**src/rtl/ddr_rd_arbiter.sv**
```systemverilog
// Arbitrates the single DDR read-burst port between the ISA loader and the data loader.
// Build option ARB_RR_EN selects round-robin tie-break; otherwise ISA has fixed priority.
module ddr_rd_arbiter #(
  parameter int unsigned DDR_ADDR_WIDTH = 28,
  parameter int unsigned DDR_DATA_WIDTH = 32,
  parameter int unsigned ISA_WIDTH      = 30,
  parameter int unsigned LEN_WIDTH      = 10
) (
  input  logic                      clk,
  input  logic                      rst,
  input  logic                      isa_rd_req,
  input  logic [DDR_ADDR_WIDTH-1:0] isa_rd_addr,
  input  logic [LEN_WIDTH-1:0]      isa_rd_len,
  output logic [ISA_WIDTH-1:0]      isa_rd_data,
  output logic                      isa_rd_valid,
  output logic [LEN_WIDTH-1:0]      isa_rd_cnt,
  output logic                      isa_rd_done,
  input  logic                      dat_rd_req,
  input  logic [DDR_ADDR_WIDTH-1:0] dat_rd_addr,
  input  logic [LEN_WIDTH-1:0]      dat_rd_len,
  output logic [DDR_DATA_WIDTH-1:0] dat_rd_data,
  output logic                      dat_rd_valid,
  output logic [LEN_WIDTH-1:0]      dat_rd_cnt,
  output logic                      dat_rd_done,
  output logic                      rd_burst_req,
  output logic [DDR_ADDR_WIDTH-1:0] rd_burst_addr,
  output logic [LEN_WIDTH-1:0]      rd_burst_len,
  input  logic [DDR_DATA_WIDTH-1:0] rd_burst_data,
  input  logic                      rd_burst_data_valid,
  input  logic                      rd_burst_finish,
  output logic                      grant_isa,
  output logic [1:0]                st_cur_arb
);

  typedef enum logic [1:0] {
    ST_IDLE  = 2'd0,
    ST_BURST = 2'd1,
    ST_DONE  = 2'd2
  } state_t;

  state_t               state, state_nxt;
  logic                 last_isa;
  logic                 pick_isa;
  logic                 any_req;
  logic [LEN_WIDTH-1:0] win_len;
  logic                 isa_beat;
  logic                 dat_beat;

  // Winner selection and next-state logic
  always_comb begin
    state_nxt = state;
    any_req   = isa_rd_req | dat_rd_req;
`ifdef ARB_RR_EN
    pick_isa  = isa_rd_req & (~dat_rd_req | ~last_isa);
`else
    pick_isa  = isa_rd_req;
`endif
    win_len   = pick_isa ? isa_rd_len : dat_rd_len;
    case (state)
      ST_IDLE:  if (any_req) state_nxt = (win_len == '0) ? ST_DONE : ST_BURST;
      ST_BURST: if (rd_burst_finish) state_nxt = ST_DONE;
      ST_DONE:  state_nxt = ST_IDLE;
      default:  state_nxt = ST_IDLE;
    endcase
  end

  // A beat is accepted only while the granted side still owes beats
  always_comb begin
    isa_beat     = (state == ST_BURST) &  grant_isa & rd_burst_data_valid & (isa_rd_cnt < rd_burst_len);
    dat_beat     = (state == ST_BURST) & ~grant_isa & rd_burst_data_valid & (dat_rd_cnt < rd_burst_len);
    isa_rd_valid = isa_beat;
    dat_rd_valid = dat_beat;
    isa_rd_data  = isa_beat ? rd_burst_data[ISA_WIDTH-1:0] : '0;
    dat_rd_data  = dat_beat ? rd_burst_data : '0;
  end

  always_ff @(posedge clk) begin
    if (rst) begin
      state         <= ST_IDLE;
      last_isa      <= 1'b0;
      grant_isa     <= 1'b0;
      rd_burst_req  <= 1'b0;
      rd_burst_addr <= '0;
      rd_burst_len  <= '0;
      isa_rd_cnt    <= '0;
      dat_rd_cnt    <= '0;
      isa_rd_done   <= 1'b0;
      dat_rd_done   <= 1'b0;
    end else begin
      state       <= state_nxt;
      isa_rd_done <= 1'b0;
      dat_rd_done <= 1'b0;
      case (state)
        ST_IDLE: begin
          if (any_req) begin
            grant_isa     <= pick_isa;
            last_isa      <= pick_isa;
            rd_burst_addr <= pick_isa ? isa_rd_addr : dat_rd_addr;
            rd_burst_len  <= win_len;
            rd_burst_req  <= (win_len != '0);
            if (pick_isa) isa_rd_cnt <= '0;
            else          dat_rd_cnt <= '0;
            // Zero-length burst completes without touching DDR
            if (win_len == '0) begin
              isa_rd_done <= pick_isa;
              dat_rd_done <= ~pick_isa;
            end
          end
        end
        ST_BURST: begin
          if (isa_beat) isa_rd_cnt <= isa_rd_cnt + LEN_WIDTH'(1);
          if (dat_beat) dat_rd_cnt <= dat_rd_cnt + LEN_WIDTH'(1);
          if (rd_burst_finish) begin
            rd_burst_req <= 1'b0;
            isa_rd_done  <= grant_isa;
            dat_rd_done  <= ~grant_isa;
          end
        end
        ST_DONE: grant_isa <= 1'b0;
        default: grant_isa <= 1'b0;
      endcase
    end
  end

  assign st_cur_arb = state;

endmodule

```
**config.mk**
```make
export PLATFORM = ihp-sg13g2
export DESIGN_NAME = ddr_rd_arbiter
export DESIGN_NICKNAME = d
export VERILOG_FILES = /design/src/rtl/ddr_rd_arbiter.sv
export SDC_FILE = /design/constraint.sdc
export NUM_CORES = 1
export LEC_CHECK = 0
export CAP_MARGIN = 20
export CORE_ASPECT_RATIO = 0.5
export CORE_UTILIZATION = 53
export DETAILED_ROUTE_END_ITERATION = 10
export DONT_BUFFER_PORTS = 1
export GPL_ROUTABILITY_DRIVEN = 0
export MAX_ROUTING_LAYER = Metal4
export PLACE_DENSITY = 0.81
export SYNTH_ARGS = -nofsm -noshare
export SYNTH_HDL_FRONTEND = slang
export SYNTH_SLANG_ARGS = --single-unit
```
**constraint.sdc**
```tcl
create_clock -name clk -period 1.8 [get_ports clk]
set_input_delay 0.09 -clock clk [delete_from_list [all_inputs] [get_ports clk]]
set_output_delay 0.09 -clock clk [all_outputs]
set_load 0.1 [all_outputs]
```
**Word level (Yosys, flattened, before mapping)**

Index checks and enable logic that the tools add are counted.

- Register bits: 64
- Output and inout bits: 128
- Word-level logic and storage cells: 69
- Bits of input ports: 114

- Add/sub/neg operators: 2
- Eq/ne operators: 7
- Magnitude comparators: 2
- Bitwise logic cells: 10
- Mux-type cells: 29
- Reduce and logical (&&, ||, !) cells: 10

Operators by type and width:

| operator | count |
|---|---|
| two-way mux 10 bit | 7 |
| case mux 10 bit (2 select lines) | 2 |
| two-way mux 32 bit | 1 |
| two-way mux 30 bit | 1 |
| two-way mux 28 bit | 1 |
| adder 10 x 1 -> 10 bit, second input constant | 2 |
| less-than comparator 10 bit | 2 |
| != test 2 bit, second input constant | 6 |
| zero test 10 bit | 1 |
| nonzero test 10 bit | 1 |
| two-way mux 1 bit | 9 |
| case mux 1 bit (2 select lines) | 4 |
| AND reduction 4 bit | 2 |
| bitwise AND 1 bit | 6 |
| two-way mux 2 bit | 3 |
| AND reduction 2 bit | 3 |
| case mux 2 bit (2 select lines) | 1 |
| NOT 1 bit | 3 |
| AND reduction 3 bit | 1 |
| equality test 2 x 1 -> 1 bit, second input constant | 1 |
| zero test 2 bit | 1 |
| nonzero test 2 bit | 1 |
| OR 1 bit | 1 |

**Logic depth before layout (Yosys ltp)**

Gate-level depths: netlist (run 1).

- Depth after elaboration: 6
- Depth in mapped cells: 11
- Mapped depth without buffers: 7

**Worst setup path after synthesis (run 1)**

OpenSTA, ideal clock, no wires.

- Path kind: register to output
- Start point: register state[0] (netlist: st_cur_arb[0])
- End point: output port isa_rd_data[20]
- Arrival time: 1.781 ns
- Path buffers: 3
- Slack: -0.071 ns
- Stages on the path, launching flop included: 11
- Data required time: 1.710 ns
- Cell sequence: dfrbpq_1 nor2b_1 buf_2 nand3_1 nand3b_1 a21o_1 nor2b_1 buf_4 inv_4 buf_8 and2_1

- Word-level cells in the longest chain between the ends: 5

RTL lines:

| element | line | source |
|---|---|---|
| from (decl) | 41 | `state_t state, state_nxt;` |
| from (signal assigned) | 90 | `state <= state_nxt;` |
| equality test 2 x 1 -> 1 bit | 69 | `isa_beat = (state == ST_BURST) & grant_isa & rd_burst_data_valid & (isa_rd_cnt < rd_burst_len);` |
| bitwise AND 1 bit (3 in a row) | 69 |  |
| net isa_rd_valid | 15 | `output logic isa_rd_valid,` |
| two-way mux 30 bit | 73 | `isa_rd_data = isa_beat ? rd_burst_data[ISA_WIDTH-1:0] : '0;` |
| to (decl) | 14 | `output logic [ISA_WIDTH-1:0] isa_rd_data,` |

The timed path passes the listed nets, and every way through them passes these cells.

**Worst setup path in the final report (run 1)**

- Start point: register rd_burst_len[6]
- End point: output port dat_rd_data[9]

- Word-level cells in the longest chain between the ends: 3

RTL lines:

| element | line | source |
|---|---|---|
| from (decl) | 27 | `output logic [LEN_WIDTH-1:0] rd_burst_len,` |
| from (signal assigned) | 99 | `rd_burst_len <= win_len;` |
| less-than comparator 10 bit | 70 | `dat_beat = (state == ST_BURST) & ~grant_isa & rd_burst_data_valid & (dat_rd_cnt < rd_burst_len);` |
| bitwise AND 1 bit | 70 |  |
| two-way mux 32 bit | 74 | `dat_rd_data = dat_beat ? rd_burst_data : '0;` |
| to (decl) | 21 | `output logic [DDR_DATA_WIDTH-1:0] dat_rd_data,` |

Every way passes these cells.

==> run summary, run 1 <==
* run status: finished, violations left
* failing checks: max-fanout violations, negative setup slack
* wire length of the first global-routing pass: 37,100 µm
* H-tree depth: 4
* nets@finish: 946
* gr ovfl total: 0
* Primary FF master, synth: dfrbpq_1
* final HPWL from detailed placement: 19,600 µm
* deepest clock path buffer count: 2
* routed vias/inst: 6.25
* core outline area: 15,300 µm²
* Post-Route Hold Slack: 0.00241 ns
* gate count after technology mapping: 614
* fraction of layout cells with a size suffix above 1: 14.7%
* path class of the lowest-slack min-delay path: in -> reg
* clock tree from TritonCTS: built
* post-route clock period utilization: 103%
* Routed WL per cell: 31.9 µm
* Worst Hold Launch: isa_rd_addr[27]
* Register-to-Register Path Depth: 8
* detailed-routing iteration count for the pre-antenna-repair pass: 5
* clk_skew: 0.00656 ns
* clock sink total: 64
* die area: 26,100 µm²
* most common library cell in the layout ignoring fill and taps: buf_1
* worst-case register-to-register setup slack: 0.15 ns
* cell type with the largest total area after synthesis: dfrbpq_1
* sum of negative setup slack: -0.647 ns
* endpoints failing setup: 21
* type of the worst setup path: reg -> out
* Synth area leaders: dfrbpq_1, a21oi_1, nor2_1
* number of max-fanout violations in the final report: 1
* Data required, critical path: 1.71 ns
* Ports: 242
* row count: 23
* distinct cell type count of the synthesized netlist: 34
* root buffer cell: buf_8
* MaxCap Viol Count: 0
* number of diodes added for antenna fixing: 0
* Synth top area share: 37.8%
* total power: 5.47 mW
* Warnings, synthesis: 1
* Worst Hold Depth: 4
* first-iteration detailed-routing DRC count: 585
* maximum number of pins on one net before global-route repair: 86
* part of the Yosys area used for sequential elements: 37.8%
* Max Transition Viols Final: 0
* source-to-sink clock delay at the later pin of the worst-skew pair: 0.30 ns
* number of nets with antenna violations after detailed routing: 0
* unrepaired setup endpoints after global routing: true
* reg-to-reg critical path startpoint: st_cur_arb[0]
* # port buffers: 0
* layout overhead on the synthesized area: 44.6%
* total DRC errors in the routed layout: 0
* clock-pin slew reported for the worst setup and hold paths after clock tree synthesis: 0.03 ns
* final hold viol count: 0
* number of antenna violations at the first check in global routing: 0
* Period minus WS final: 1.86 ns
* critical path data arrival time: 1.77 ns
* die boundary width: 212 µm
* highest-count cells in the layout ignoring fill and taps: buf_1, nor2_1, a21oi_1
* capture instance of the worst register-to-register path: rd_burst_addr[10]
* Pleak: 340 nW
* Critical Path Start Type: register
* largest driver fanout on the critical path: 5
* mean area per synthesized cell: 13.5 µm²
* total wirelength of the detailed-routed design: 26,900 µm
* peak supply drop: 14.2 mV
* number of tap instances: 0
* Worst slew margin: 78.0%
* worst-margin pin slew: 0.552 ns
* Total GRT Usage: 17.5%
* Initial Utilization: 54.1%
* vias in the first global route: 4,913
* Seq cells post-synth: 64
* power density normalized to cell area: 457 nW/µm²
* nature of the critical path endpoint: primary output
* mapped cell area: 8290 µm²
* number of inserted filler cells in the final layout: 609
* Highest Clock Rate: 538 MHz
* WHS Endpoint: rd_burst_addr[27]
* via count: 5,278
* setup slack after layout: -0.0597 ns
* overall die height: 123 µm
* CTS buffer count: 17
[worst max path at each step]
stage	start	end	slack, ns	cells after the start
floorplan	st_cur_arb[1]	isa_rd_data[20]	-0.03	11
global placement	rd_burst_len[4]	dat_rd_data[26]	0.25	10
detailed placement	rd_burst_len[4]	dat_rd_data[31]	0.12	10
CTS	st_cur_arb[0]	isa_rd_data[20]	0.001	10
global route	rd_burst_len[6]	dat_rd_data[9]	-0.20	10
finish	rd_burst_len[6]	dat_rd_data[9]	-0.06	10
[cell families after synthesis]
| group | Yosys count | share of synthesized area [%] |
|---|---|---|
| xor+xnor | 2 | 0.350 |
| other cells | 1 | 0.0876 |
| compound gates | 146 | 17.2 |
| simple gates | 321 | 34.0 |
| buf+inv | 80 | 10.5 |
| flops | 64 | 37.8 |
[cell type report]
class	count	area (µm²)	area share [%]
tie cells	64	464	3.88
multi-input cells	469	4310	35.9
flip-flops and latches	64	3150	26.3
clock buffers	32	858	7.16
inverters	27	183	1.53
repair buffers	189	3020	25.2
[critical path, stage by stage, from the launching register on]
cell and delay, ns:
dfrbpq_2 0.21, inv_4 0.04, a221oi_1 0.25, nand3_1 0.13
o21ai_1 0.21, nand2_2 0.19, inv_8 0.06, buf_1 0.09
buf_1 0.08, and2_1 0.10, buf_8 0.11
[stage by stage]
step	instances	instance area (µm²)	utilization, %	worst slack [ns]
after floorplan	677	8770	-	-0.0314
after global placement	764	10400	67.7	0.253
after detailed placement	764	10400	67.7	0.119
after CTS	823	11700	76.5	0.00130
after global routing	845	12000	78.2	-0.196
final	845	12000	78.2	-0.0597
[Yosys cell counts, types with 2 or more instances]
cell type	count
a21o_1	7
a21oi_1	89
a221oi_1	9
a22oi_1	16
and2_1	69
and3_1	2
buf_1	28
buf_16	4
buf_2	11
buf_4	3
buf_8	7
dfrbpq_1	64
inv_1	24
inv_8	2
nand2_1	17
nand2b_1	19
nand3_1	14
nand3b_1	3
nand4_1	9
nor2_1	92
nor2b_1	57
nor3_1	15
nor4_1	15
o21ai_1	25
or4_1	3
xnor2_1	2
[sequential cells by signal (all words and copies together), names as in the netlist, 2 cells and up]
| register | cells |
|---|---|
| dat_rd_cnt | 10 |
| rd_burst_len | 10 |
| rd_burst_addr | 28 |
| st_cur_arb | 2 |
| isa_rd_cnt | 10 |
[power breakdown]
part / internal [mW] / switching (mW)
combinational: 0.402 / 0.730
sequential: 2.07 / 0.307
clock: 1.42 / 0.544
[per-layer routing]
layer   GRT usage, %  share of wire, %  wire length, µm  vias up
Metal3          18.9                40            10900      318
Metal1             -                 -                -     2505
Metal4         0.850               7.8             2100        0
Metal5             -                 0                0        -
Metal2          32.3                52            14000     2455
[what timing repair did]
item	CTS	global route
hold buffers	23	0
gates resized for setup	16	13
setup buffers	4	12
endpoints found under the setup margin	44	57
pin swaps	4	22
hold endpoints to repair	52	0
Note: power is estimated with default switching activity, not from simulation.
==> inputs of run 2 (changes only) <==
--- a/config.mk
+++ b/config.mk
@@ -5,13 +5,13 @@
 export SDC_FILE = /design/constraint.sdc
 export NUM_CORES = 1
 export LEC_CHECK = 0
+export ABC_CLOCK_PERIOD_IN_PS = 1800
 export CAP_MARGIN = 20
 export CORE_ASPECT_RATIO = 0.5
 export CORE_UTILIZATION = 53
 export DETAILED_ROUTE_END_ITERATION = 10
 export DONT_BUFFER_PORTS = 1
 export GPL_ROUTABILITY_DRIVEN = 0
-export MAX_ROUTING_LAYER = Metal4
 export PLACE_DENSITY = 0.81
 export SYNTH_ARGS = -nofsm -noshare
 export SYNTH_HDL_FRONTEND = slang
==> constraint.sdc (replaced) <==
create_clock -name clk -period 1.8 [get_ports clk]
set_input_delay 0.09 -clock clk [delete_from_list [all_inputs] [get_ports clk]]
set_output_delay 0.09 -clock clk [all_outputs]
set_load 0.02 [all_outputs]
==> run summary, run 2 (synthesis results as in run 1) <==
* power density normalized to cell area: 466 nW/µm²
* clock-pin slew reported for the worst setup and hold paths after clock tree synthesis: 0.03 ns
* slowest cell delay on critical path: 0.22 ns
* failing checks: max-fanout violations
* first-iteration detailed-routing DRC count: 535
* CTS buffer count: 17
* share of total power in the clock network: 39.3%
* overall die height: 123 µm
* deepest clock path buffer count: 2
* MaxCap Viol Count: 0
* cell at the slowest stage of the critical path: dfrbpq_2
* Max Transition Viols Final: 0
* nature of the critical path endpoint: primary output
* Data required, critical path: 1.71 ns
* detailed-routing iteration count for the pre-antenna-repair pass: 4
* nets@finish: 869
* clock tree from TritonCTS: built
* number of max-fanout violations in the final report: 1
* non-filler cells in the finished layout: 753
* sequential fraction of design power: 46.1%
* type of the worst setup path: reg -> out
* path class of the lowest-slack min-delay path: in -> reg
* largest driver fanout on the critical path: 8
* run status: finished, violations left
* Setup Slack @ Placement: -0.0728 ns
* Cells after DPL: 692
* die boundary width: 212 µm
* number of antenna violations at the first check in global routing: 0
* Worst slew margin: 84.1%
* gr ovfl total: 0
* peak supply drop: 9.01 mV
* H-tree depth: 4
* most common library cell in the layout ignoring fill and taps: nor2_1
* Highest Clock Rate: 579 MHz
* clock sink total: 64
* Pleak: 397 nW
* clk_skew: 0.00391 ns
* fraction of layout cells with a size suffix above 1: 11.3%
* layout overhead on the synthesized area: 21.6%
* root buffer cell: buf_8
* # port buffers: 0
* via count: 4,730
* number of tap instances: 0
* critical path data arrival time: 1.64 ns
* sum of negative setup slack: 0 ns
* total DRC errors in the routed layout: 0
* routed vias/inst: 6.28
* die area: 26,100 µm²
* Ports: 242
* switching fraction of total power: 21.9%
* total wirelength of the detailed-routed design: 22,600 µm
* number of diodes added for antenna fixing: 0
* endpoints failing setup: 0
* final hold viol count: 0
* final HPWL from detailed placement: 16,900 µm
* combinational power share: 14.6%
* Total GRT Usage: 11.2%
* Initial Utilization: 54.1%
* post-route clock period utilization: 95.9%
* row count: 23
* core outline area: 15,300 µm²
* register ranked first by flip-flop count: rd_burst_addr
* flip-flop count of the largest register, all copies and words added: 28
* setup slack after layout: 0.0733 ns
* wire length of the first global-routing pass: 33,300 µm
* highest-count cells in the layout ignoring fill and taps: nor2_1, a21oi_1, buf_1
* source-to-sink clock delay at the later pin of the worst-skew pair: 0.29 ns
* vias in the first global route: 4,403
* Critical Path Start Type: register
* Period minus WS final: 1.73 ns
* maximum number of pins on one net before global-route repair: 86
* internal power: 3.67 mW
* ordered cell list for the critical path: inv_8, a221oi_1, nand3_1, o21ai_1, nand2_2, buf_8, inv_8, buf_8, buf_2, and2_1
* number of nets with antenna violations after detailed routing: 0
* Switch Pwr: 1.03 mW
* Routed WL per cell: 30.0 µm
* worst-margin pin slew: 0.398 ns
-- run 2: power groups by stage --
stage	sequential [mW]	clock, mW	combinational (mW)
3_5_place_dp	2.18	0	0.571
3_3_place_gp	2.18	0	0.559
5_1_grt	2.18	1.94	0.760
6_report	2.17	1.84	0.685
2_1_floorplan	2.18	0	0.474
4_1_cts	2.17	1.86	0.637
-- run 2: worst max-delay path, delay by kind of cell (launching register included) --
kind / cells / cell delay, ns
flops: 1 / 0.22
buf+inv: 5 / 0.35
simple gates: 3 / 0.41
compound gates: 2 / 0.36
-- run 2: final cells by class --
cell class | instances | area [µm²]
clock buffer | 17 | 749
fill | 755 | 5240
inverter | 27 | 180
multi-input combinational | 469 | 4350
sequential | 64 | 3150
tie | 64 | 464
timing repair buffer | 112 | 1190
-- run 2: metrics by stage --
step                      util, %  cell area, µm²  hold WS (ns)  power, mW
final                        65.8           10100       0.00521       4.70
after global routing         65.8           10100       0.00389       4.88
after CTS                    64.2            9840      0.000980       4.67
after detailed placement     55.9            8570         0.188       2.75
after global placement       55.9            8570         0.169       2.74
after floorplan                 -            8750         0.234       2.65
-- run 2: path summary, 6_finish.rpt --
check,from,end,slack [ns],cells after the start
max,rd_burst_len[4],dat_rd_data[22],0.07,10
min,isa_rd_addr[6],rd_burst_addr[6],0.005,4
max reg2reg,rd_burst_len[4],dat_rd_cnt[5],0.28,8
min reg2reg,rd_burst_len[3],rd_burst_len[3],0.34,2
-- run 2: repair_timing --
action / CTS / global route
hold buffers: 22 / 2
gates resized for setup: 48 / 21
pin swaps: 8 / 14
endpoints found under the hold margin: 51 / 2
setup buffers: 6 / 7
setup endpoints to repair: 55 / 43
-- run 2: metal layers --
metal	global-route usage (%)	wire length, µm	part of all wire [%]	vias up
Metal4	0.289	1170	5.2	2
Metal2	29.7	12100	54	2163
Metal1	-	-	-	2335
Metal5	0	2	0.0089	-
Metal3	16.5	9320	41	230
==> inputs of run 3 (changes only) <==
--- a/config.mk
+++ b/config.mk
@@ -8,11 +8,10 @@
 export ABC_CLOCK_PERIOD_IN_PS = 1800
 export CAP_MARGIN = 20
 export CORE_ASPECT_RATIO = 0.5
-export CORE_UTILIZATION = 53
+export CORE_UTILIZATION = 40
 export DETAILED_ROUTE_END_ITERATION = 10
 export DONT_BUFFER_PORTS = 1
-export GPL_ROUTABILITY_DRIVEN = 0
-export PLACE_DENSITY = 0.81
+export PLACE_DENSITY = 0.66
 export SYNTH_ARGS = -nofsm -noshare
 export SYNTH_HDL_FRONTEND = slang
 export SYNTH_SLANG_ARGS = --single-unit
==> run summary, run 3 (synthesis results as in run 1) <==
* run status: finished, violations left
* failing checks: max-fanout violations
* post-route clock period utilization: 95.6%
* fraction of layout cells with a size suffix above 1: 11.4%
* Max Transition Viols Final: 0
* Total GRT Usage: 9.12%
* final HPWL from detailed placement: 18,400 µm
* MaxCap Viol Count: 0
* highest-count cells in the layout ignoring fill and taps: buf_1, nor2_1, a21oi_1
* nature of the critical path endpoint: primary output
* number of nets with antenna violations after detailed routing: 0
* final hold viol count: 0
* CTS buffer count: 17
* Data required, critical path: 1.71 ns
* overall die height: 137 µm
* die boundary width: 239 µm
* Register-to-Register Path Depth: 11
* Routed WL per cell: 30.0 µm
* source-to-sink clock delay at the later pin of the worst-skew pair: 0.29 ns
* number of diodes added for antenna fixing: 0
* Metal3 layer wire length in the routed design: 9190 µm
* register ranked first by flip-flop count: rd_burst_addr
* type of the worst setup path: reg -> out
* Worst Hold Launch: isa_rd_req
* largest driver fanout on the critical path: 8
* endpoints failing setup: 0
* clock-pin slew reported for the worst setup and hold paths after clock tree synthesis: 0.03 ns
* worst-margin pin slew: 0.640 ns
* Ports: 242
* layout overhead on the synthesized area: 24.9%
* gr ovfl total: 0
* reg-to-reg critical path startpoint: rd_burst_len[6]
* Metal2 WL: 13,000 µm
* number of inserted filler cells in the final layout: 1,149
* Worst Hold Depth: 4
* H-tree depth: 4
* vias in the first global route: 4,525
* Period minus WS final: 1.72 ns
* detailed-routing iteration count for the pre-antenna-repair pass: 4
* maximum number of pins on one net before global-route repair: 86
* Initial Utilization: 41.5%
* Highest Clock Rate: 581 MHz
* wire length of the first global-routing pass: 33,400 µm
* nets@finish: 900
* Worst slew margin: 74.5%
* clock sink total: 64
* Placer Congestion: 0.687
* power density normalized to cell area: 458 nW/µm²
* total power: 4.74 mW
* number of antenna violations at the first check in global routing: 0
* clock tree from TritonCTS: built
* critical path data arrival time: 1.63 ns
* WHS Endpoint: rd_burst_addr[23]
* final core area utilization: 51.9%
* flip-flop count of the largest register, all copies and words added: 28
* number of tap instances: 0
* via count: 4,799
* total DRC errors in the routed layout: 0
* # port buffers: 0
* capture instance of the worst register-to-register path: dat_rd_cnt[2]
* worst-case register-to-register setup slack: 0.31 ns
* core outline area: 20,000 µm²
* worst setup path start: isa_rd_cnt[1]
* Critical Path Start Type: register
* peak supply drop: 6.38 mV
* most common library cell in the layout ignoring fill and taps: buf_1
* clk_skew: 0.00920 ns
* number of max-fanout violations in the final report: 1
* die area: 32,600 µm²
* first-iteration detailed-routing DRC count: 377
* row count: 26
* deepest clock path buffer count: 2
* total wirelength of the detailed-routed design: 23,500 µm
* root buffer cell: buf_8
* Pleak: 667 nW
* Metal4 Routed Length: 1370 µm
* routed vias/inst: 6.12
* path class of the lowest-slack min-delay path: in -> reg
run 3: through the flow:
step | area, µm² | TNS [ns] | hold WS (ns) | setup WS [ns] | std cells
after detailed placement | 8840 | -0.443 | 0.176 | -0.0572 | 724
after floorplan | 8750 | 0 | 0.234 | 0.464 | 677
after CTS | 10100 | 0 | 0.0000720 | 0.00174 | 764
after global routing | 10300 | -0.00150 | 0.000358 | -0.00150 | 784
final | 10300 | 0 | 0.00789 | 0.0790 | 784
after global placement | 8840 | 0 | 0.170 | 0.0311 | 724
run 3: timing repair:
action / in CTS / in global routing
gates resized for setup: 52 / 22
pin swaps: 12 / 17
endpoints found under the setup margin: 51 / 43
endpoints found under the hold margin: 53 / 0
hold buffers: 18 / 0
setup buffers: 6 / 12
run 3: cell type report:
type                            count  area [µm²]  area share, %
Clock buffer                       17         749           7.24
Sequential cell                    64        3140           30.4
Tie cell                           64         464           4.49
Multi-Input combinational cell    469        4350           42.1
Timing Repair Buffer              143        1460           14.1
Inverter                           27         178           1.72
run 3: how the worst max path moves through the flow:
stage               slack [ns]  cells after the start              end
floorplan                 0.46                      8  dat_rd_data[22]
global placement          0.03                     12  isa_rd_data[13]
detailed placement       -0.06                     12  isa_rd_data[25]
CTS                      0.002                     11  isa_rd_data[15]
global route            -0.002                     11  isa_rd_data[25]
finish                    0.08                     11  isa_rd_data[25]
run 3: routing by layer:
metal | GRT usage (%) | part of all wire (%)
Metal3 | 12.7 | 39
Metal2 | 25.0 | 55
Metal4 | 0.701 | 5.8
Metal5 | 0 | 0.0042
run 3: report_power, final:
| group | total [mW] | internal [mW] | switching (mW) |
|---|---|---|---|
| combinational | 0.737 | 0.307 | 0.430 |
| sequential | 2.16 | 2.07 | 0.0909 |
| clock | 1.85 | 1.33 | 0.519 |
| total | 4.74 | 3.70 | 1.04 |
run 3: critical path, stage by stage, from the launching register on:
cell and delay [ns]:
dfrbpq_2 0.19, nor2b_2 0.10, o21ai_1 0.09, a221oi_1 0.16, a21o_1 0.15, nor2b_2 0.16
inv_4 0.06, buf_16 0.08, buf_8 0.07, buf_8 0.08, buf_8 0.08, and2_2 0.12
